This run uses the ASAP7 PDK with modified .lib files. The gates' delay, capacitance and power values were changed, so the results differ from those of the original ASAP7. The other PDK files (.lef, .gds, wire RC) are unchanged.

### src/rtl/fifo_sb_pkg.sv
// Shared types for the in-order FIFO scoreboard: error codes, checker state,
// and the helper that picks which error is reported first.
package fifo_sb_pkg;

  typedef enum logic [2:0] {
    ERR_NONE      = 3'd0,
    ERR_MISMATCH  = 3'd1,
    ERR_OVERFLOW  = 3'd2,
    ERR_UNDERFLOW = 3'd3,
    ERR_TIMEOUT   = 3'd4
  } err_code_t;

  typedef enum logic {
    SB_OK  = 1'b0,
    SB_ERR = 1'b1
  } state_t;

  // When several errors land in one cycle, the one reported is chosen in
  // the order underflow, overflow, mismatch, timeout.
  function automatic err_code_t pick_first_err(input logic underflow,
                                               input logic overflow,
                                               input logic mismatch,
                                               input logic timeout);
    err_code_t code;
    code = ERR_NONE;
    if (underflow)     code = ERR_UNDERFLOW;
    else if (overflow) code = ERR_OVERFLOW;
    else if (mismatch) code = ERR_MISMATCH;
    else if (timeout)  code = ERR_TIMEOUT;
    return code;
  endfunction

endpackage

### src/rtl/fifo_sb_queue.sv
// Shadow circular buffer for the scoreboard. Pointers wrap at DEPTH, which
// need not be a power of two. Push and pop in the same cycle are allowed
// even when full, since the slot being overwritten is the one being popped.
module fifo_sb_queue #(
  parameter int DATA_W = 4,
  parameter int DEPTH  = 4
) (
  input  logic                       clk,
  input  logic                       rstN,
  input  logic                       push,
  input  logic                       pop,
  input  logic [DATA_W-1:0]          push_data,
  output logic [DATA_W-1:0]          head,
  output logic [$clog2(DEPTH+1)-1:0] count
);

  localparam int PTR_W = (DEPTH > 1) ? $clog2(DEPTH) : 1;

  logic [DATA_W-1:0] mem [DEPTH];
  logic [PTR_W-1:0]  wr_ptr;
  logic [PTR_W-1:0]  rd_ptr;

  function automatic logic [PTR_W-1:0] bump(input logic [PTR_W-1:0] p);
    return (p == PTR_W'(DEPTH - 1)) ? '0 : p + 1'b1;
  endfunction

  // Pointers and occupancy; an asynchronous reset discards every entry.
  always_ff @(posedge clk or negedge rstN) begin
    if (!rstN) begin
      wr_ptr <= '0;
      rd_ptr <= '0;
      count  <= '0;
    end else begin
      if (push) wr_ptr <= bump(wr_ptr);
      if (pop)  rd_ptr <= bump(rd_ptr);
      unique case ({push, pop})
        2'b10:   count <= count + 1'b1;
        2'b01:   count <= count - 1'b1;
        default: count <= count;
      endcase
    end
  end

  // Entry storage needs no reset because occupancy gates every read.
  always_ff @(posedge clk) begin
    if (push) mem[wr_ptr] <= push_data;
  end

  assign head = mem[rd_ptr];

endmodule

### src/rtl/fifo_scoreboard.sv
// In-order scoreboard that shadows a FIFO-like block: records accepted
// writes, checks each read against the oldest outstanding write under
// CMP_MASK, and latches sticky errors with first-error capture.
// Optional feature macro: FIFO_SB_TIMEOUT_EN enables starvation detection.
module fifo_scoreboard
  import fifo_sb_pkg::*;
#(
  parameter int                DATA_W      = 4,
  parameter int                MAX_PENDING = 4,
  parameter logic [DATA_W-1:0] CMP_MASK    = '1,
  parameter int                TIMEOUT     = 16
) (
  input  logic                             clk,
  input  logic                             rstN,
  input  logic                             in_vld,
  input  logic [DATA_W-1:0]                in_data,
  input  logic                             out_vld,
  input  logic [DATA_W-1:0]                out_data,
  output logic [$clog2(MAX_PENDING+1)-1:0] pending,
  output logic                             err_mismatch,
  output logic                             err_overflow,
  output logic                             err_underflow,
  output logic                             err_timeout,
  output logic                             err_any,
  output err_code_t                        first_err
);

  localparam int PEND_W = $clog2(MAX_PENDING + 1);

  logic [DATA_W-1:0] head;
  logic [PEND_W-1:0] count;
  logic              empty;
  logic              full;
  logic              push;
  logic              pop;
  logic              cmp_en;
  logic [DATA_W-1:0] cmp_ref;
  logic              mismatch_ev;
  logic              overflow_ev;
  logic              underflow_ev;
  logic              timeout_ev;
  logic              any_ev;
  state_t            state;
  state_t            state_next;
  err_code_t         first_err_next;

  fifo_sb_queue #(
    .DATA_W (DATA_W),
    .DEPTH  (MAX_PENDING)
  ) u_queue (
    .clk       (clk),
    .rstN      (rstN),
    .push      (push),
    .pop       (pop),
    .push_data (in_data),
    .head      (head),
    .count     (count)
  );

  assign empty = (count == '0);
  assign full  = (count == PEND_W'(MAX_PENDING));

  // A write plus a read on an empty queue is a bypass and stores nothing;
  // on a non-empty queue the pop frees a slot, so the push is legal at full.
  assign push = in_vld & (out_vld ? ~empty : ~full);
  assign pop  = out_vld & ~empty;

  assign overflow_ev  = in_vld & ~out_vld & full;
  assign underflow_ev = out_vld & ~in_vld & empty;

  // The bypass compares the read directly against the write of that cycle.
  assign cmp_en      = out_vld & (in_vld | ~empty);
  assign cmp_ref     = empty ? in_data : head;
  assign mismatch_ev = cmp_en & (|((out_data ^ cmp_ref) & CMP_MASK));

`ifdef FIFO_SB_TIMEOUT_EN
  localparam int TO_W = $clog2(TIMEOUT + 1);

  logic [TO_W-1:0] starve_cnt;

  // Count cycles the oldest entry waits without a read; saturate at TIMEOUT.
  always_ff @(posedge clk or negedge rstN) begin
    if (!rstN) begin
      starve_cnt <= '0;
    end else if (pop || empty) begin
      starve_cnt <= '0;
    end else if (starve_cnt != TO_W'(TIMEOUT)) begin
      starve_cnt <= starve_cnt + 1'b1;
    end
  end

  assign timeout_ev = (starve_cnt == TO_W'(TIMEOUT));
`else
  assign timeout_ev = 1'b0;
`endif

  assign any_ev = mismatch_ev | overflow_ev | underflow_ev | timeout_ev;

  // Sticky error flags keep latching even after the first error.
  always_ff @(posedge clk or negedge rstN) begin
    if (!rstN) begin
      err_mismatch  <= 1'b0;
      err_overflow  <= 1'b0;
      err_underflow <= 1'b0;
      err_timeout   <= 1'b0;
    end else begin
      if (mismatch_ev)  err_mismatch  <= 1'b1;
      if (overflow_ev)  err_overflow  <= 1'b1;
      if (underflow_ev) err_underflow <= 1'b1;
      if (timeout_ev)   err_timeout   <= 1'b1;
    end
  end

  // Checker state and first-error code registers.
  always_ff @(posedge clk or negedge rstN) begin
    if (!rstN) begin
      state     <= SB_OK;
      first_err <= ERR_NONE;
    end else begin
      state     <= state_next;
      first_err <= first_err_next;
    end
  end

  // Leave SB_OK on the first error and freeze its code; only reset returns.
  always_comb begin
    state_next     = state;
    first_err_next = first_err;
    unique case (state)
      SB_OK: begin
        if (any_ev) begin
          state_next     = SB_ERR;
          first_err_next = pick_first_err(underflow_ev, overflow_ev,
                                          mismatch_ev, timeout_ev);
        end
      end
      SB_ERR: begin
        state_next = SB_ERR;
      end
      default: begin
        state_next = SB_OK;
      end
    endcase
  end

  assign pending = count;
  assign err_any = err_mismatch | err_overflow | err_underflow | err_timeout;

endmodule

### config.mk
export PLATFORM = asap7
export DESIGN_NAME = fifo_scoreboard
export DESIGN_NICKNAME = d
export VERILOG_FILES = /design/src/rtl/fifo_sb_pkg.sv /design/src/rtl/fifo_sb_queue.sv /design/src/rtl/fifo_scoreboard.sv
export SDC_FILE = /design/constraint.sdc
export NUM_CORES = 1
export LEC_CHECK = 0
export ABC_AREA = 0
export BC_NLDM_LIB_FILES = /design/modified/asap7sc7p5t_AO_RVT_FF_nldm_211120.lib /design/modified/asap7sc7p5t_INVBUF_RVT_FF_nldm_220122.lib /design/modified/asap7sc7p5t_OA_RVT_FF_nldm_211120.lib /design/modified/asap7sc7p5t_SIMPLE_RVT_FF_nldm_211120.lib /design/modified/asap7sc7p5t_SEQ_RVT_FF_nldm_220123.lib
export BUFFER_PORTS_ARGS = -buffer_cell BUFx4_ASAP7_75t_R
export CORE_UTILIZATION = 50
export CORNER = BC
export DETAILED_ROUTE_END_ITERATION = 16
export PLACE_DENSITY = 0.75
export SLEW_MARGIN = 15
export SYNTH_ARGS = -nofsm -noshare
export SYNTH_HDL_FRONTEND = slang
export SYNTH_SLANG_ARGS = --single-unit
### constraint.sdc
# times in ps, capacitances in fF
create_clock -name clk -period 170 [get_ports clk]
set_input_delay 17 -clock clk [delete_from_list [all_inputs] [get_ports clk]]
set_output_delay 17 -clock clk [all_outputs]
set_load 0.5 [all_outputs]
### asap7_excerpts/config.mk
# Excerpt of asap7/config.mk
# The design's config.mk overrides what is set with ?=.
export DONT_USE_CELLS          = *x1p*_ASAP7* *xp*_ASAP7*
export DONT_USE_CELLS          += SDF* ICG*
export PLACE_DENSITY ?= 0.60
export MIN_ROUTING_LAYER       ?= M2
export MIN_CLK_ROUTING_LAYER   ?= M4
export MAX_ROUTING_LAYER       ?= M7
### asap7_excerpts/tech.lef
# Excerpt of asap7/lef/asap7_tech_1x_201209.lef
LAYER M2
  TYPE ROUTING ;
  DIRECTION HORIZONTAL ;
  WIDTH 0.018 ;
  PITCH 0.045 0.036 ;
END M2
LAYER M3
  TYPE ROUTING ;
  DIRECTION VERTICAL ;
  PITCH 0.036 ;
  WIDTH 0.018 ;
END M3
LAYER M4
  TYPE ROUTING ;
  DIRECTION HORIZONTAL ;
  PITCH 0.048 ;
  WIDTH 0.024 ;
END M4
LAYER M5
  TYPE ROUTING ;
  DIRECTION VERTICAL ;
  PITCH 0.048 ;
  WIDTH 0.024 ;
END M5
LAYER M6
  TYPE ROUTING ;
  DIRECTION HORIZONTAL ;
  PITCH 0.064 ;
  WIDTH 0.032 ;
END M6
LAYER M7
  TYPE ROUTING ;
  DIRECTION VERTICAL ;
  PITCH 0.064 ;
  WIDTH 0.032 ;
  TYPE ROUTING ;
  DIRECTION VERTICAL ;
END M7
# Excerpt of asap7/lef/asap7sc7p5t_28_R_1x_220121a.lef
SITE asap7sc7p5t
  CLASS CORE ;
  SIZE 0.054 BY 0.270 ;
END asap7sc7p5t
### asap7_excerpts/setRC.tcl
# Excerpt of asap7/setRC.tcl
# kohm/um and fF/um, for estimates until the routed wires are extracted.
set_layer_rc -layer M2 -resistance 4.62311E-02 -capacitance 1.84542E-01
set_layer_rc -layer M3 -resistance 3.63251E-02 -capacitance 1.53955E-01
set_layer_rc -layer M4 -resistance 2.03083E-02 -capacitance 1.89434E-01
set_layer_rc -layer M5 -resistance 1.93005E-02 -capacitance 1.71593E-01
set_layer_rc -layer M6 -resistance 1.18619E-02 -capacitance 1.76146E-01
set_layer_rc -layer M7 -resistance 1.25311E-02 -capacitance 1.47030E-01
set_wire_rc -signal -resistance 3.23151E-02 -capacitance 1.73323E-01
set_wire_rc -clock -resistance 5.13971E-02 -capacitance 1.44549E-01
### asap7_excerpts/modified/cells.lib
/* modified .lib: these are not the original PDK's values */
/* Excerpt of the modified library that the flow read. It holds, for a selection of cell families,
   the type with the most total area after synthesis of run 1. Some cells of the worst setup path
   after layout of run 1 are included. Some of that path's arcs have their delay table, with only
   the index points near the path's slews and loads. Where several tables fit an arc's edges, the
   slowest sets its delay; tables that set no delay on this path are left out. Further tables are
   examples, with their first few index points only. Units and nominal conditions, the same in each
   file, are given once. Everything else is left out. */
/* /design/modified/asap7sc7p5t_AO_RVT_FF_nldm_211120.lib (modified) */
library (asap7sc7p5t_AO_RVT_FF_nldm_211120) {
  delay_model : table_lookup;
  capacitive_load_unit (1,ff);
  leakage_power_unit : "1pW";
  time_unit : "1ps";
  voltage_unit : "1V";
  input_threshold_pct_fall : 50;
  input_threshold_pct_rise : 50;
  nom_voltage : 0.77;
  output_threshold_pct_fall : 50;
  output_threshold_pct_rise : 50;
  slew_lower_threshold_pct_fall : 10;
  slew_lower_threshold_pct_rise : 10;
  slew_upper_threshold_pct_fall : 90;
  slew_upper_threshold_pct_rise : 90;
  lu_table_template (delay_template_7x7_x1) {
    variable_1 : input_net_transition;
    variable_2 : total_output_net_capacitance;
  }
  power_lut_template (power_template_7x7_x1) {
    variable_1 : input_transition_time;
    variable_2 : total_output_net_capacitance;
  }
  cell (AO21x1_ASAP7_75t_R) {
    area : 0.08748;
    leakage_power () {
      value : 70.533;
    }
    pin (Y) {
      direction : output;
      function : "(A1 * A2) + (B)";
      max_capacitance : 46.08;
      internal_power () {
        related_pin : "B";
        when : "(!A1 * !A2)";
        rise_power (power_template_7x7_x1) {
          index_1 ("5, 10");
          index_2 ("0.72, 1.44, 2.88");
          values ( \
            "0.151967, 0.159116, 0.165316", \
            "0.14467, 0.150553, 0.15697" \
          );
        }
      }
    }
    pin (A1) {
      direction : input;
      capacitance : 0.564207;
    }
    pin (A2) {
      direction : input;
      capacitance : 0.577097;
    }
    pin (B) {
      direction : input;
      capacitance : 0.577361;
    }
  }
  cell (AO221x1_ASAP7_75t_R) {
    area : 0.1458;
    pin (Y) {
      direction : output;
      function : "(A1 * A2) + (B1 * B2) + (C)";
      max_capacitance : 46.08;
      timing () {
        related_pin : "A1";
        timing_sense : positive_unate;
        timing_type : combinational;
        when : "(A2 * B1 * !B2 * !C)";
        cell_fall (delay_template_7x7_x1) {
          index_1 ("10, 20, 40");
          index_2 ("0.72, 1.44");
          values ( \
            "23.1349, 25.8851", \
            "24.9486, 27.6899", \
            "27.7422, 30.5976" \
          );
        }
      }
    }
    pin (A1) {
      direction : input;
      capacitance : 0.477202;
    }
    pin (A2) {
      direction : input;
      capacitance : 0.446093;
    }
    pin (B1) {
      direction : input;
      capacitance : 0.519096;
    }
    pin (B2) {
      direction : input;
      capacitance : 0.489203;
    }
    pin (C) {
      direction : input;
      capacitance : 0.486315;
    }
  }
}
/* /design/modified/asap7sc7p5t_INVBUF_RVT_FF_nldm_220122.lib (modified) */
library (asap7sc7p5t_INVBUF_RVT_FF_nldm_211120) {
  lu_table_template (delay_template_7x7_x1) {
    variable_1 : input_net_transition;
    variable_2 : total_output_net_capacitance;
  }
  cell (BUFx4f_ASAP7_75t_R) {
    area : 0.11664;
    leakage_power () {
      value : 247.019;
    }
    pin (Y) {
      direction : output;
      function : "A";
      max_capacitance : 184.32;
    }
    pin (A) {
      direction : input;
      capacitance : 1.17715;
    }
  }
  cell (BUFx6f_ASAP7_75t_R) {
    area : 0.1458;
    pin (Y) {
      direction : output;
      function : "A";
      max_capacitance : 184.32;
      timing () {
        related_pin : "A";
        timing_sense : positive_unate;
        timing_type : combinational;
        cell_rise (delay_template_7x7_x1) {
          index_1 ("5, 10, 20");
          index_2 ("11.52, 23.04, 46.08");
          values ( \
            "17.2392, 23.12, 34.5218", \
            "18.9195, 24.7978, 36.1612", \
            "21.7179, 27.6319, 39.0185" \
          );
        }
      }
    }
    pin (A) {
      direction : input;
      capacitance : 1.43981;
    }
  }
  cell (INVx1_ASAP7_75t_R) {
    area : 0.04374;
    leakage_power () {
      value : 55.4475;
    }
    pin (Y) {
      direction : output;
      function : "!A";
      max_capacitance : 46.08;
      timing () {
        related_pin : "A";
        timing_sense : negative_unate;
        timing_type : combinational;
        cell_rise (delay_template_7x7_x1) {
          index_1 ("5, 10, 20");
          index_2 ("0.72, 1.44");
          values ( \
            "5.92027, 8.17137", \
            "7.60503, 10.0883", \
            "9.98929, 13.2878" \
          );
        }
      }
    }
    pin (A) {
      direction : input;
      capacitance : 0.581159;
    }
  }
}
/* /design/modified/asap7sc7p5t_OA_RVT_FF_nldm_211120.lib (modified) */
library (asap7sc7p5t_OA_RVT_FF_nldm_211120) {
  lu_table_template (delay_template_7x7_x1) {
    variable_1 : input_net_transition;
    variable_2 : total_output_net_capacitance;
  }
  cell (OA211x2_ASAP7_75t_R) {
    area : 0.11664;
    leakage_power () {
      value : 86.7973;
    }
    pin (Y) {
      direction : output;
      function : "(A1 * B * C) + (A2 * B * C)";
      max_capacitance : 92.16;
      timing () {
        related_pin : "B";
        timing_sense : positive_unate;
        timing_type : combinational;
        when : "(A1 * A2 * C)";
        cell_fall (delay_template_7x7_x1) {
          index_1 ("5, 10");
          index_2 ("1.44, 2.88");
          values ( \
            "17.6439, 19.6304", \
            "18.7366, 20.7208" \
          );
        }
      }
    }
    pin (A1) {
      direction : input;
      capacitance : 0.687281;
    }
    pin (A2) {
      direction : input;
      capacitance : 0.724432;
    }
    pin (B) {
      direction : input;
      capacitance : 0.555012;
    }
    pin (C) {
      direction : input;
      capacitance : 0.568021;
    }
  }
}
/* /design/modified/asap7sc7p5t_SIMPLE_RVT_FF_nldm_211120.lib (modified) */
library (asap7sc7p5t_SIMPLE_RVT_FF_nldm_250407) {
  lu_table_template (delay_template_7x7) {
    variable_1 : input_net_transition;
    variable_2 : total_output_net_capacitance;
  }
  power_lut_template (power_template_7x7) {
    variable_1 : input_transition_time;
    variable_2 : total_output_net_capacitance;
  }
  cell (AND3x1_ASAP7_75t_R) {
    area : 0.08748;
    cell_leakage_power : 60.6134;
    leakage_power () {
      value : 60.6134;
    }
    pin (Y) {
      direction : output;
      function : "(A * B * C)";
      max_capacitance : 46.08;
      timing () {
        related_pin : "A";
        timing_sense : positive_unate;
        timing_type : combinational;
        cell_rise (delay_template_7x7) {
          index_1 ("5, 10");
          index_2 ("0.72, 1.44, 2.88");
          values ( \
            "10.9034, 12.6755, 15.7014", \
            "11.7726, 13.5349, 16.5561" \
          );
        }
      }
    }
    pin (A) {
      direction : input;
      capacitance : 0.744787;
    }
    pin (B) {
      direction : input;
      capacitance : 0.69819;
    }
    pin (C) {
      direction : input;
      capacitance : 0.735775;
    }
  }
  cell (NAND2x1_ASAP7_75t_R) {
    area : 0.08748;
    cell_leakage_power : 122.678;
    leakage_power () {
      value : 122.678;
    }
    pin (Y) {
      direction : output;
      function : "(!A) + (!B)";
      max_capacitance : 46.08;
      timing () {
        related_pin : "B";
        timing_sense : negative_unate;
        timing_type : combinational;
        cell_fall (delay_template_7x7) {
          index_1 ("20, 40, 80");
          index_2 ("0.72, 1.44");
          values ( \
            "5.26853, 6.97107", \
            "6.30969, 8.59453", \
            "7.34468, 10.2964" \
          );
        }
      }
    }
    pin (A) {
      direction : input;
      capacitance : 1.21925;
    }
    pin (B) {
      direction : input;
      capacitance : 1.22102;
    }
  }
  cell (NOR2x1_ASAP7_75t_R) {
    area : 0.08748;
    cell_leakage_power : 35.7809;
    leakage_power () {
      value : 35.7809;
    }
    pin (Y) {
      direction : output;
      function : "(!A * !B)";
      max_capacitance : 46.08;
      timing () {
        related_pin : "A";
        timing_sense : negative_unate;
        timing_type : combinational;
        cell_rise (delay_template_7x7) {
          index_1 ("5, 10");
          index_2 ("0.72, 1.44");
          values ( \
            "4.66781, 5.96741", \
            "5.50625, 6.84733" \
          );
        }
      }
      internal_power () {
        related_pin : "B";
        rise_power (power_template_7x7) {
          index_1 ("5, 10, 20");
          index_2 ("0.72, 1.44, 2.88");
          values ( \
            "0.850854, 0.870518, 0.886332", \
            "0.828992, 0.845299, 0.866789", \
            "0.825129, 0.833403, 0.847108" \
          );
        }
      }
    }
    pin (A) {
      direction : input;
      capacitance : 1.01318;
    }
    pin (B) {
      direction : input;
      capacitance : 1.0269;
    }
  }
  cell (OR2x2_ASAP7_75t_R) {
    area : 0.08748;
    cell_leakage_power : 131.363;
    leakage_power () {
      value : 131.363;
    }
    pin (Y) {
      direction : output;
      function : "(A) + (B)";
      max_capacitance : 92.16;
    }
    pin (A) {
      direction : input;
      capacitance : 0.72339;
    }
    pin (B) {
      direction : input;
      capacitance : 0.720773;
    }
  }
  cell (OR4x1_ASAP7_75t_R) {
    area : 0.10206;
    pin (Y) {
      direction : output;
      function : "(A) + (B) + (C) + (D)";
      max_capacitance : 46.08;
      timing () {
        related_pin : "D";
        timing_sense : positive_unate;
        timing_type : combinational;
        cell_fall (delay_template_7x7) {
          index_1 ("5, 10");
          index_2 ("1.44, 2.88");
          values ( \
            "25.5196, 29.7559", \
            "26.2332, 30.465" \
          );
        }
      }
    }
    pin (A) {
      direction : input;
      capacitance : 0.827732;
    }
    pin (B) {
      direction : input;
      capacitance : 0.773193;
    }
    pin (C) {
      direction : input;
      capacitance : 0.771541;
    }
    pin (D) {
      direction : input;
      capacitance : 0.794358;
    }
  }
  cell (TIEHIx1_ASAP7_75t_R) {
    area : 0.04374;
    cell_leakage_power : 1.45294;
    leakage_power () {
      value : 1.45294;
    }
    pin (H) {
      direction : output;
      function : "1";
    }
  }
  cell (XOR2x2_ASAP7_75t_R) {
    area : 0.16038;
    cell_leakage_power : 225.54;
    leakage_power () {
      value : 225.54;
    }
    pin (Y) {
      direction : output;
      function : "(A * !B) + (!A * B)";
      max_capacitance : 92.16;
      timing () {
        related_pin : "B";
        timing_sense : positive_unate;
        timing_type : combinational;
        when : "!A";
        cell_fall (delay_template_7x7) {
          index_1 ("5, 10, 20");
          index_2 ("1.44, 2.88, 5.76");
          values ( \
            "20.2699, 23.053, 27.6254", \
            "21.5609, 24.3426, 28.9189", \
            "24.0764, 26.8558, 31.4323" \
          );
        }
      }
    }
    pin (A) {
      direction : input;
      capacitance : 1.18503;
    }
    pin (B) {
      direction : input;
      capacitance : 1.28727;
    }
  }
}
/* /design/modified/asap7sc7p5t_SEQ_RVT_FF_nldm_220123.lib (modified) */
library (asap7sc7p5t_SEQ_RVT_FF_nldm_220123) {
  lu_table_template (delay_template_7x7) {
    variable_1 : input_net_transition;
    variable_2 : total_output_net_capacitance;
  }
  power_lut_template (passive_power_template_7x1) {
    variable_1 : input_transition_time;
  }
  cell (DFFASRHQNx1_ASAP7_75t_R) {
    area : 0.37908;
    leakage_power () {
      value : 242.152;
    }
    pin (QN) {
      direction : output;
      function : "IQN";
      max_capacitance : 46.08;
      timing () {
        related_pin : "CLK";
        timing_sense : non_unate;
        timing_type : rising_edge;
        cell_rise (delay_template_7x7) {
          index_1 ("20, 40");
          index_2 ("1.44, 2.88");
          values ( \
            "27.7197, 31.3355", \
            "30.1543, 33.771" \
          );
        }
      }
    }
    pin (CLK) {
      direction : input;
      capacitance : 0.518247;
      internal_power () {
        when : "(!D * !RESETN * !SETN * !QN)";
        rise_power (passive_power_template_7x1) {
          index_1 ("5, 10, 20");
          values ( \
            "0.32781, 0.323067, 0.318473" \
          );
        }
      }
    }
    pin (D) {
      direction : input;
      capacitance : 0.642132;
    }
    pin (RESETN) {
      direction : input;
      capacitance : 0.826996;
    }
    pin (SETN) {
      direction : input;
      capacitance : 1.19939;
    }
    ff (IQN,IQNN) {
      clear : "!SETN";
      clocked_on : "CLK";
      next_state : "!D";
      preset : "!RESETN";
    }
  }
}
(results with the modified .lib)
Word-level counts from Yosys, hierarchy flattened:

Memories as Yosys holds them, arrays and structs flattened.
Cells that the tools add are included.

* flip-flop bits (word level): 14
* bits in latches: 0
* memory bits (writable): 16
* bits in read-only memories: 0
* memories kept: 1

Memory list
* u_queue.mem: depth 4, width 4, read ports 1, clocked after memory_dff 0, wr ports 1, RTL line fifo_sb_queue.sv:19 `logic [DATA_W-1:0] mem [DEPTH];`

* add/sub/neg operators: 4
* $mul: 0
* divide/modulo/power cells: 0
* order comparisons: 0
* equality and inequality tests: 5
* shift operators: 0
* multiplexer cells: 12
* bitwise logic cells: 19
* reductions and logical operators: 4

Operators with widths (count)
* $and A1 B1 Y1: 8
* $mux W2: 4
* $eq A2 B2 Y1 const B: 3
* $pmux W3 S2: 1
* $mux W1: 5
* $not A1 Y1: 5
* $or A1 B1 Y1: 5
* $add A2 B1 Y2 const B: 2
* $mux W4: 1
* $reduce_or A4 Y1: 1
* $xor A4 B4 Y4: 1
* $add A3 B1 Y3 const B: 1
* $eq A3 B3 Y1 const B: 1
* $logic_not A3 Y1: 1
* $sub A3 B1 Y3 const B: 1
* $eq A2 B1 Y1 const B: 1
* $pmux W1 S2: 1
* $reduce_and A2 Y1: 1
* $reduce_bool A2 Y1: 1

Longest topological paths before layout:

Gate-level depths: netlist of run 1.

* depth after elaboration: 9
* depth in mapped cells: 8
* mapped depth without buffers: 6

By module:

Synthesis of run 1 repeated with hierarchy kept, for this count alone.

* cell total of the unflattened synthesis: 174
* area, all modules: 23.663 um^2

By module, submodules not included
* fifo_sb_queue: times used 1, cells each 110, area an instance 16.096 um^2, sequential area each 7.319 um^2
* fifo_scoreboard: times used 1, cells each 64, area an instance 7.567 um^2, sequential area each 2.274 um^2

Worst setup path after synthesis of run 1:

Ideal clock, no wire load.

* path kind: register to register
* start point: reg u_queue.count[2]
* end point: reg state
* arrival time: 165.5 ps
* slack: 0.8 ps
* stages on the path, launching flop included: 8
* cell sequence: DFFASRHQNx1 BUFx4f AND3x1 BUFx4f OA31x2 XOR2x2 OR4x1 AO221x1

* longest elaborated chain between the ends: 9

RTL lines
* from (decl): RTL line fifo_sb_queue.sv:14 `output logic [$clog2(DEPTH+1)-1:0] count`
* from (signal assigned): RTL line fifo_sb_queue.sv:37 `2'b10: count <= count + 1'b1;`
* from (signal assigned): RTL line fifo_sb_queue.sv:38 `2'b01: count <= count - 1'b1;`
* from (signal assigned): RTL line fifo_sb_queue.sv:39 `default: count <= count;`
* $logic_not A3 Y1: RTL line fifo_scoreboard.sv:60 `assign empty = (count == '0);`
* $mux W4 or $not A1 Y1 (tied branches): RTL line fifo_scoreboard.sv:73, fifo_scoreboard.sv:72
* $xor A4 B4 Y4 or $or A1 B1 Y1 (tied branches): RTL line fifo_scoreboard.sv:74, fifo_scoreboard.sv:72
* $reduce_or A4 Y1 or $and A1 B1 Y1 (tied branches): RTL line fifo_scoreboard.sv:74, fifo_scoreboard.sv:72
* $and A1 B1 Y1: RTL line fifo_scoreboard.sv:74 `assign mismatch_ev = cmp_en & (|((out_data ^ cmp_ref) & CMP_MASK));`
* $or A1 B1 Y1: RTL line fifo_scoreboard.sv:97 `assign any_ev = mismatch_ev | overflow_ev | underflow_ev | timeout_ev;`
* $or A1 B1 Y1 (*): RTL line fifo_scoreboard.sv:97
* $mux W1 (*): RTL line fifo_scoreboard.sv:131 `if (any_ev) begin`
* $pmux W1 S2 (*): RTL line fifo_scoreboard.sv:129 `unique case (state)`
* via state_next: RTL line fifo_scoreboard.sv:44 `state_t state_next;`
* to (signal assigned): RTL line fifo_scoreboard.sv:120 `state <= state_next;`
* to (decl): RTL line fifo_scoreboard.sv:43 `state_t state;`

Mark *: on every way through the listed nets, which the timed path passes. The rest lies on a longest branch.
A chain may end at the register's enable or synchronous reset.

Final worst setup path of run 1:

* start point: reg u_queue.rd_ptr[1]
* end point: reg state

* longest elaborated chain between the ends: 9

RTL lines
* from (decl): RTL line fifo_sb_queue.sv:21 `logic [PTR_W-1:0] rd_ptr;`
* from (signal assigned): RTL line fifo_sb_queue.sv:35 `if (pop) rd_ptr <= bump(rd_ptr);`
* $mem_v2 Z4 W4
* $mux W4: RTL line fifo_scoreboard.sv:73 `assign cmp_ref = empty ? in_data : head;`
* $xor A4 B4 Y4: RTL line fifo_scoreboard.sv:74
* $reduce_or A4 Y1: RTL line fifo_scoreboard.sv:74
* $and A1 B1 Y1: RTL line fifo_scoreboard.sv:74
* $or A1 B1 Y1 (2 in series): RTL line fifo_scoreboard.sv:97
* $mux W1: RTL line fifo_scoreboard.sv:131
* $pmux W1 S2: RTL line fifo_scoreboard.sv:129
* via state_next: RTL line fifo_scoreboard.sv:44

The timed path passes the listed nets, and every way through them passes these cells.

The excerpt's cells in the synthesized netlist of run 1:

Instances and area
* DFFASRHQNx1: count 13, area of all instances 4.928 um^2
* AO21x1: count 21, area of all instances 1.837 um^2
* NOR2x1: count 15, area of all instances 1.312 um^2
* INVx1: count 27, area of all instances 1.181 um^2
* NAND2x1: count 12, area of all instances 1.050 um^2
* OA211x2: count 9, area of all instances 1.050 um^2
* AND3x1: count 11, area of all instances 0.962 um^2
* XOR2x2: count 6, area of all instances 0.962 um^2
* BUFx4f: count 3, area of all instances 0.350 um^2
* BUFx6f: count 2, area of all instances 0.292 um^2
* OR2x2: count 3, area of all instances 0.262 um^2
* OR4x1: count 2, area of all instances 0.204 um^2
* AO221x1: count 1, area of all instances 0.146 um^2
* TIEHIx1: count 1, area of all instances 0.044 um^2
* types not in the excerpt (15): count 48, area of all instances 8.529 um^2
* all cells: count 174, area of all instances 23.109 um^2

Slew, load and delay along the final worst setup path of run 1:

Extracted parasitics: loads include the wires, and delays are computed at the effective capacitance, not at the whole load.

* path kind: register to register
* clock arrival at the launching flip-flop: 40.4 ps

Arc by arc
* DFFASRHQNx1: pins CLK->QN, edge in and out rise->rise, wire delay to the input 0.0 ps, input transition 21.7 ps, fanout 1, load capacitance 1.46 fF, cell delay 28.0 ps, output arrival 68.3 ps
* BUFx6f: pins A->Y, edge in and out rise->rise, wire delay to the input 0.1 ps, input transition 11.4 ps, fanout 17, load capacitance 17.59 fF, cell delay 21.3 ps, output arrival 89.7 ps
* NAND2x1: pins B->Y, edge in and out rise->fall, wire delay to the input 2.3 ps, input transition 25.6 ps, fanout 1, load capacitance 0.65 fF, cell delay 5.4 ps, output arrival 97.3 ps
* OA211x2: pins B->Y, edge in and out fall->fall, wire delay to the input 0.1 ps, input transition 6.8 ps, fanout 1, load capacitance 1.59 fF, cell delay 18.2 ps, output arrival 115.6 ps
* OA31x2: pins A3->Y, edge in and out fall->fall, wire delay to the input 0.1 ps, input transition 8.0 ps, fanout 1, load capacitance 1.33 fF, cell delay 11.8 ps, output arrival 127.5 ps
* XOR2x2: pins B->Y, edge in and out fall->fall, wire delay to the input 0.1 ps, input transition 6.4 ps, fanout 2, load capacitance 1.66 fF, cell delay 21.0 ps, output arrival 148.6 ps
* OR4x1: pins D->Y, edge in and out fall->fall, wire delay to the input 0.1 ps, input transition 9.8 ps, fanout 3, load capacitance 2.40 fF, cell delay 28.9 ps, output arrival 177.6 ps
* AO221x1: pins A1->Y, edge in and out fall->fall, wire delay to the input 0.2 ps, input transition 17.0 ps, fanout 1, load capacitance 0.72 fF, cell delay 24.4 ps, output arrival 202.1 ps

* arrival time: 202.2 ps
* data required time: 207.0 ps
* slack: 4.8 ps

(results with the modified .lib)
==> metrics, run 1 <==
largest family of logic cells by synthesized area=compound AO/OA/AOI/OAI gates; Pins Over Slew Limit=0; clock-pin slew on the worst setup and hold paths=22 ps; Port-buffer cells=20; Crit Path Max Fanout=17; Num CTS Buffers=5; Clock Path Buffers=2; initial drt markers=51; Initial Util=0.528; vias=1547; # diodes=0; CP required=207 ps; total of max-cap violations=0; reg-to-reg startpoint=u_queue.rd_ptr[1]$_DFFE_PN0P_; gp weighted congestion=0.521; Crit. End Element=register; period utilization=0.972; largest net degree at the start of global routing=18; Tmin final=165 ps; post-route insts no fill=262; die area=77.4 sq um; final WL=392 um; clock sinks=29; deepest level of the CTS H-tree=2; num rows=24; commonest non-fill, non-tap cells in the layout=INVx1 (28), AO21x1 (21), BUFx4 (21), DFFHQNx1 (16), NOR2x1 (15); Die X=8.80 um; dpl hpwl=315 um; simple-gate portion of the synthesized area=0.206; Ys Warns=1; slew at the pin with the worst max-slew slack=46.7 ps; Worst Reg-to-Reg Cells=7; root buf cell=BUFx2; vias in the first global route=1449; clock latency on the worst-skew pair=41 ps; Max Clock Skew=3.17 ps; count of cell types in the netlist=29; leakage power=18.9 nW; peak supply drop=8.72 mV; Synth-to-Final Area Change=18.8%; Die Y=8.80 um; FF+latch count, synth=29; first drt pass iteration count=2; commonest non-fill, non-tap cell in the layout=INVx1; pwr/cell area=54100 nW/um^2; Final Net Count=225; RSZ-0062 raised after global routing=false; drt wl/cell=1.50 um; post-CTS setup buffer count=0; Mapped Cells=174; mapped cell area=23.1 sq um; TritonCTS clock tree=built; Setup violations, final=0; first-pass GRT wire length=636 um; startpoint types=register; status=completed; xor/xnor share of the synthesized area=0.0625; gr usage total=0.0658; Hold Vio Cnt, Final=0; Slew HR=0.854; HP Class=primary input to register; Hold Crit Depth=2; Post-Place Cells=251; # IOs=23; hold path start=in_data[3]; complex-gate fraction of the synthesized area=0.220; core area=43.7 sq um; drt drc=0; Routed Antenna Nets=0; post-route setup TNS=0 ps; crit path from=u_queue.rd_ptr[1]$_DFFE_PN0P_; Seq/Total Area, Yosys=0.415; Layout fillers=246; syn_area_per_cell=0.133 sq um; proportion of layout cells with a drive suffix above 1=0.327; adder-cell share of the synthesized area=0; Worst Path Arrival=202 ps; Vias/cell=5.90; max frequency=6050 MHz; critical path class=register to register; GR Overflow Total=0
-- cells in the mapped netlist, drive strengths merged --
| cell type | instances | area (sq um) |
|---|---|---|
| AND2 | 6 | 0.525 |
| AND3 | 11 | 0.962 |
| AO21 | 21 | 1.84 |
| AO22 | 1 | 0.131 |
| AO221 | 1 | 0.146 |
| AOI21 | 2 | 0.233 |
| AOI22 | 2 | 0.292 |
| BUF | 9 | 0.948 |
| DFFASRHQN | 13 | 4.93 |
| DFFHQN | 16 | 4.67 |
| INV | 27 | 1.18 |
| NAND2 | 12 | 1.05 |
| NAND3 | 1 | 0.160 |
| NOR2 | 15 | 1.31 |
| OA21 | 4 | 0.408 |
| OA211 | 9 | 1.05 |
| OA31 | 4 | 0.875 |
| OAI21 | 1 | 0.117 |
| OR2 | 3 | 0.262 |
| OR3 | 2 | 0.175 |
| OR4 | 2 | 0.204 |
| OR5 | 1 | 0.117 |
| TIEHI | 1 | 0.0437 |
| TIELO | 1 | 0.0437 |
| XNOR2 | 3 | 0.481 |
| XOR2 | 6 | 0.962 |
-- metrics by stage --
step	hold slack, ps	cell area (sq um)	power [W]	utilization	setup WS, ps
final	4.38	27.5	0.00149	0.628	4.82
after global routing	2.16	27.5	0.00153	0.628	1.58
after CTS	3.71	27.5	0.00149	0.628	5.45
after detailed placement	26.9	26.7	0.00133	0.610	8.66
after global placement	25.9	26.7	0.00132	0.610	10.4
after floorplan	6.52	23.7	0.00125	-	0.842
-- worst max-delay path, cell delays in order, from the launching register on --
cell,delay [ps]
DFFASRHQNx1,28
BUFx6f,21
NAND2x1,5
OA211x2,18
OA31x2,12
XOR2x2,21
OR4x1,29
AO221x1,24
-- layout make-up --
class                      count  area, sq um  share of cell area
tie                           15        0.656              0.0239
inverter                      27         1.18              0.0430
multi-input combinational    107         11.3               0.412
tap                           48         1.40              0.0510
clock inverter                 2        0.102             0.00372
timing repair buffer          28         2.76               0.100
sequential                    29         9.59               0.349
clock buffer                   6        0.467              0.0170
-- power breakdown --
group	switching [W]	total (W)	leakage [nW]	internal (W)
Sequential	0.0000897	0.000517	5.09	0.000428
Clock	0.0000862	0.000159	0.500	0.0000727
Combinational	0.000348	0.000810	13.3	0.000462
-- routing by layer --
metal / vias to the layer above / wire length [um] / global-route usage
M6: 0 / 0 / 0
M4: 18 / 35 / 0.0273
M5: 0 / 16 / 0.0264
M3: 88 / 189 / 0.127
M7: - / 0 / 0
M2: 811 / 151 / 0.142
M1: 630 / - / -
-- what timing repair did --
item	4_1_cts	5_1_grt
endpoints found under the hold margin	13	0
hold buffers	3	0
gates resized for setup	0	0
-- path summary, 6_finish.rpt --
kind / slack, ps / to
max in group asynchronous: 126 / u_queue.rd_ptr[1]$_DFFE_PN0P_
min reg2reg: 27 / first_err[1]$_DFFE_PN0P_
min: 4 / u_queue.mem[2][3]$_DFFE_PP_
min in group asynchronous: 8 / u_queue.count[2]$_DFFE_PN0P_
max reg2reg: 5 / state$_DFF_PN0_
max: 5 / state$_DFF_PN0_
-- kinds of logic after synthesis --
logic type | count (synthesis)
AND/OR/NAND/NOR | 53
other | 2
flip-flops | 29
buffers and inverters | 36
AO/OA/AOI/OAI | 45
XOR/XNOR | 9
-- state kept, by name (all words and copies together) (netlist names) --
name	flops
u_queue.mem	16
u_queue.count	3
first_err	2
u_queue.rd_ptr	2
u_queue.wr_ptr	2
err_mismatch	1
err_overflow	1
err_underflow	1
state	1
Power figures use the tool's default switching activity.
==> run 2, diff against run 1 <==
- CORE_UTILIZATION: 50 -> 45
- PLACE_DENSITY: 0.75 -> 0.69
(results with the modified .lib)
==> run 2 against run 1 <==
Clock skew grew 0.61 ps; register-to-register slack about the same; combinational power grew 1%; non-clock buffer count up 1; sequential cell count did not move; clock power is 91% higher; global-route usage shrank 0.64 points; final area rose by 2.7%; critical path depth is the same.
==> metrics, run 2 (synthesis gave the netlist of run 1 again) <==
status=completed; vias=1534 (-0.84%); Initial Util=0.462 (-0.0665); leakage power=19.9 nW (+5.1%); Reg with most FFs=u_queue.mem; Tmin final=166 ps (+0.668 ps); peak supply drop=11.5 mV (+31%); Hold Crit Depth=2 (unchanged); # hold bufs at CTS=2 (-1); first-pass GRT wire length=656 um (+3.1%); Setup violations, final=0 (unchanged); # diodes=0 (unchanged); core area=50.0 sq um (+14%); Crit-path slowest cell=DFFASRHQNx1; Die X=9.17 um (+4.2%); reg-to-reg startpoint=u_queue.rd_ptr[1]$_DFFE_PN0P_; Crit Path Max Fanout=17 (unchanged); final WL=381 um (-2.8%); GR Overflow Total=0 (unchanged); pwr/cell area=58100 nW/um^2 (+7.3%); HP Class=primary input to register; max FFs per register=16 (unchanged); Routed Antenna Nets=0 (unchanged); Num CTS Buffers=5 (unchanged); CP required=209 ps (+2 ps); flip-flop and latch area=9.59 sq um (unchanged); Clock Path Buffers=2 (unchanged); post-CTS setup buffer count=0 (unchanged); dpl hpwl=306 um (-2.9%); Hold Path End=u_queue.mem[0][2]$_DFFE_PP_; Layout fillers=274 (+11%); biggest regs=u_queue.mem x16, u_queue.count x3; crit-path max cell delay=29 ps (about the same); drt wl/cell=1.43 um (-4.6%); Final Net Count=226 (+0.44%); root buf cell=BUFx2; hold path start=in_data[2]; period utilization=0.976 (+0.00393); Final Util=0.564 (-0.0641); Max Clock Skew=3.77 ps (+0.605 ps); largest net degree at the start of global routing=18 (unchanged); r2r endpoint=state$_DFF_PN0_; initial drt markers=26 (-49%); gp weighted congestion=0.523 (+0.40%); post-route insts no fill=267 (+1.9%); slew at the pin with the worst max-slew slack=48.6 ps (+1.83 ps); clock-pin slew on the worst setup and hold paths=28 ps (+6 ps); Worst Path Arrival=205 ps (+3 ps); Synth-to-Final Area Change=22.0%; Hold Vio Cnt, Final=0 (unchanged); vias in the first global route=1472 (+1.6%); die area=84.0 sq um (+8.5%); Port-buffer cells=20 (unchanged); critical path class=register to register; M4 routed WL=28 um (-20%); proportion of layout cells with a drive suffix above 1=0.335 (+0.00778); gr usage total=0.0594 (-0.00639); TritonCTS clock tree=built; Slew HR=0.848 (-0.00573); startpoint types=register; Post-Place Cells=256 (+2.0%); crit-path cells=BUFx6f > NAND2x1 > OA211x2 > OA31x2 > XOR2x2 > OR4x1 > AO221x1; drt drc=0 (unchanged); deepest level of the CTS H-tree=2 (unchanged); PostCTS Resize Cnt=0 (unchanged); clock latency on the worst-skew pair=42 ps (about the same); commonest non-fill, non-tap cells in the layout=INVx1 (27), AO21x1 (21), BUFx4 (20), DFFHQNx1 (16), NOR2x1 (15); Worst Reg-to-Reg Cells=7 (unchanged); Die Y=9.17 um (+4.2%); Pins Over Slew Limit=0 (unchanged); reg2reg setup slack=4 ps (about the same); M2 Routed Length=152 um (+0.66%); first drt pass iteration count=3 (+1); Crit. End Element=register; commonest non-fill, non-tap cell in the layout=INVx1; max frequency=6030 MHz (-0.40%); # IOs=23 (unchanged); post-route setup TNS=0 ps (unchanged); total of max-cap violations=0 (unchanged); RSZ-0062 raised after global routing=false; M3 wire length=184 um (-2.6%); Tot Pwr=0.00164 W (+10%); num rows=26 (+8.3%); Vias/cell=5.75 (-2.7%); clock sinks=29 (unchanged); area of the multi-input gates=11.3 sq um (unchanged)
==> run 2: critical path, delay by kind of cell (launching register included) <==
family	cells	cell delay (ps)
buf+inv	1	22
flops	1	29
xor+xnor	1	21
compound gates	3	52
simple gates	2	36
==> run 2: worst max path at each step <==
stage	from	depth (start not counted)	slack (ps)	to
5_1_grt	u_queue.rd_ptr[1]$_DFFE_PN0P_	7	0.7	state$_DFF_PN0_
3_3_place_gp	u_queue.rd_ptr[1]$_DFFE_PN0P_	7	11	state$_DFF_PN0_
2_1_floorplan	u_queue.count[2]$_DFFE_PN0P_	7	0.8	state$_DFF_PN0_
3_5_place_dp	u_queue.rd_ptr[1]$_DFFE_PN0P_	7	8	state$_DFF_PN0_
4_1_cts	u_queue.rd_ptr[1]$_DFFE_PN0P_	7	5	state$_DFF_PN0_
6_report	u_queue.rd_ptr[1]$_DFFE_PN0P_	7	4	state$_DFF_PN0_
==> run 2: power by group <==
group          switching (W)  internal, W  total (W)  leakage, nW
Combinational       0.000346     0.000472   0.000818         13.4
Clock               0.000108     0.000195   0.000303         1.37
Sequential         0.0000890     0.000427   0.000516         5.09
Total               0.000544      0.00109    0.00164         19.9
==> run 2: metal layers <==
layer	track usage	part of all wire
M2	0.131	0.40
M5	0.0250	0.039
M7	0	0
M6	0	0
M3	0.111	0.48
M4	0.0239	0.073
==> run 2: area by class of cell <==
type                            count  share of cell area
Inverter                           27              0.0419
Clock inverter                      1             0.00362
Multi-Input combinational cell    107               0.401
Timing Repair Buffer               29               0.101
Tie cell                           15              0.0233
Tap cell                           52              0.0538
Clock buffer                        7              0.0357
Sequential cell                    29               0.340
==> run 2: metrics by stage <==
| step | setup slack [ps] | hold WS, ps | cell area (sq um) |
|---|---|---|---|
| global route | 0.678 | 0.723 | 28.2 |
| CTS | 4.67 | 0.709 | 28.1 |
| global placement | 10.8 | 26.0 | 26.9 |
| detailed placement | 8.45 | 26.2 | 26.9 |
| floorplan | 0.842 | 6.52 | 23.7 |
| finish | 4.15 | 2.46 | 28.2 |
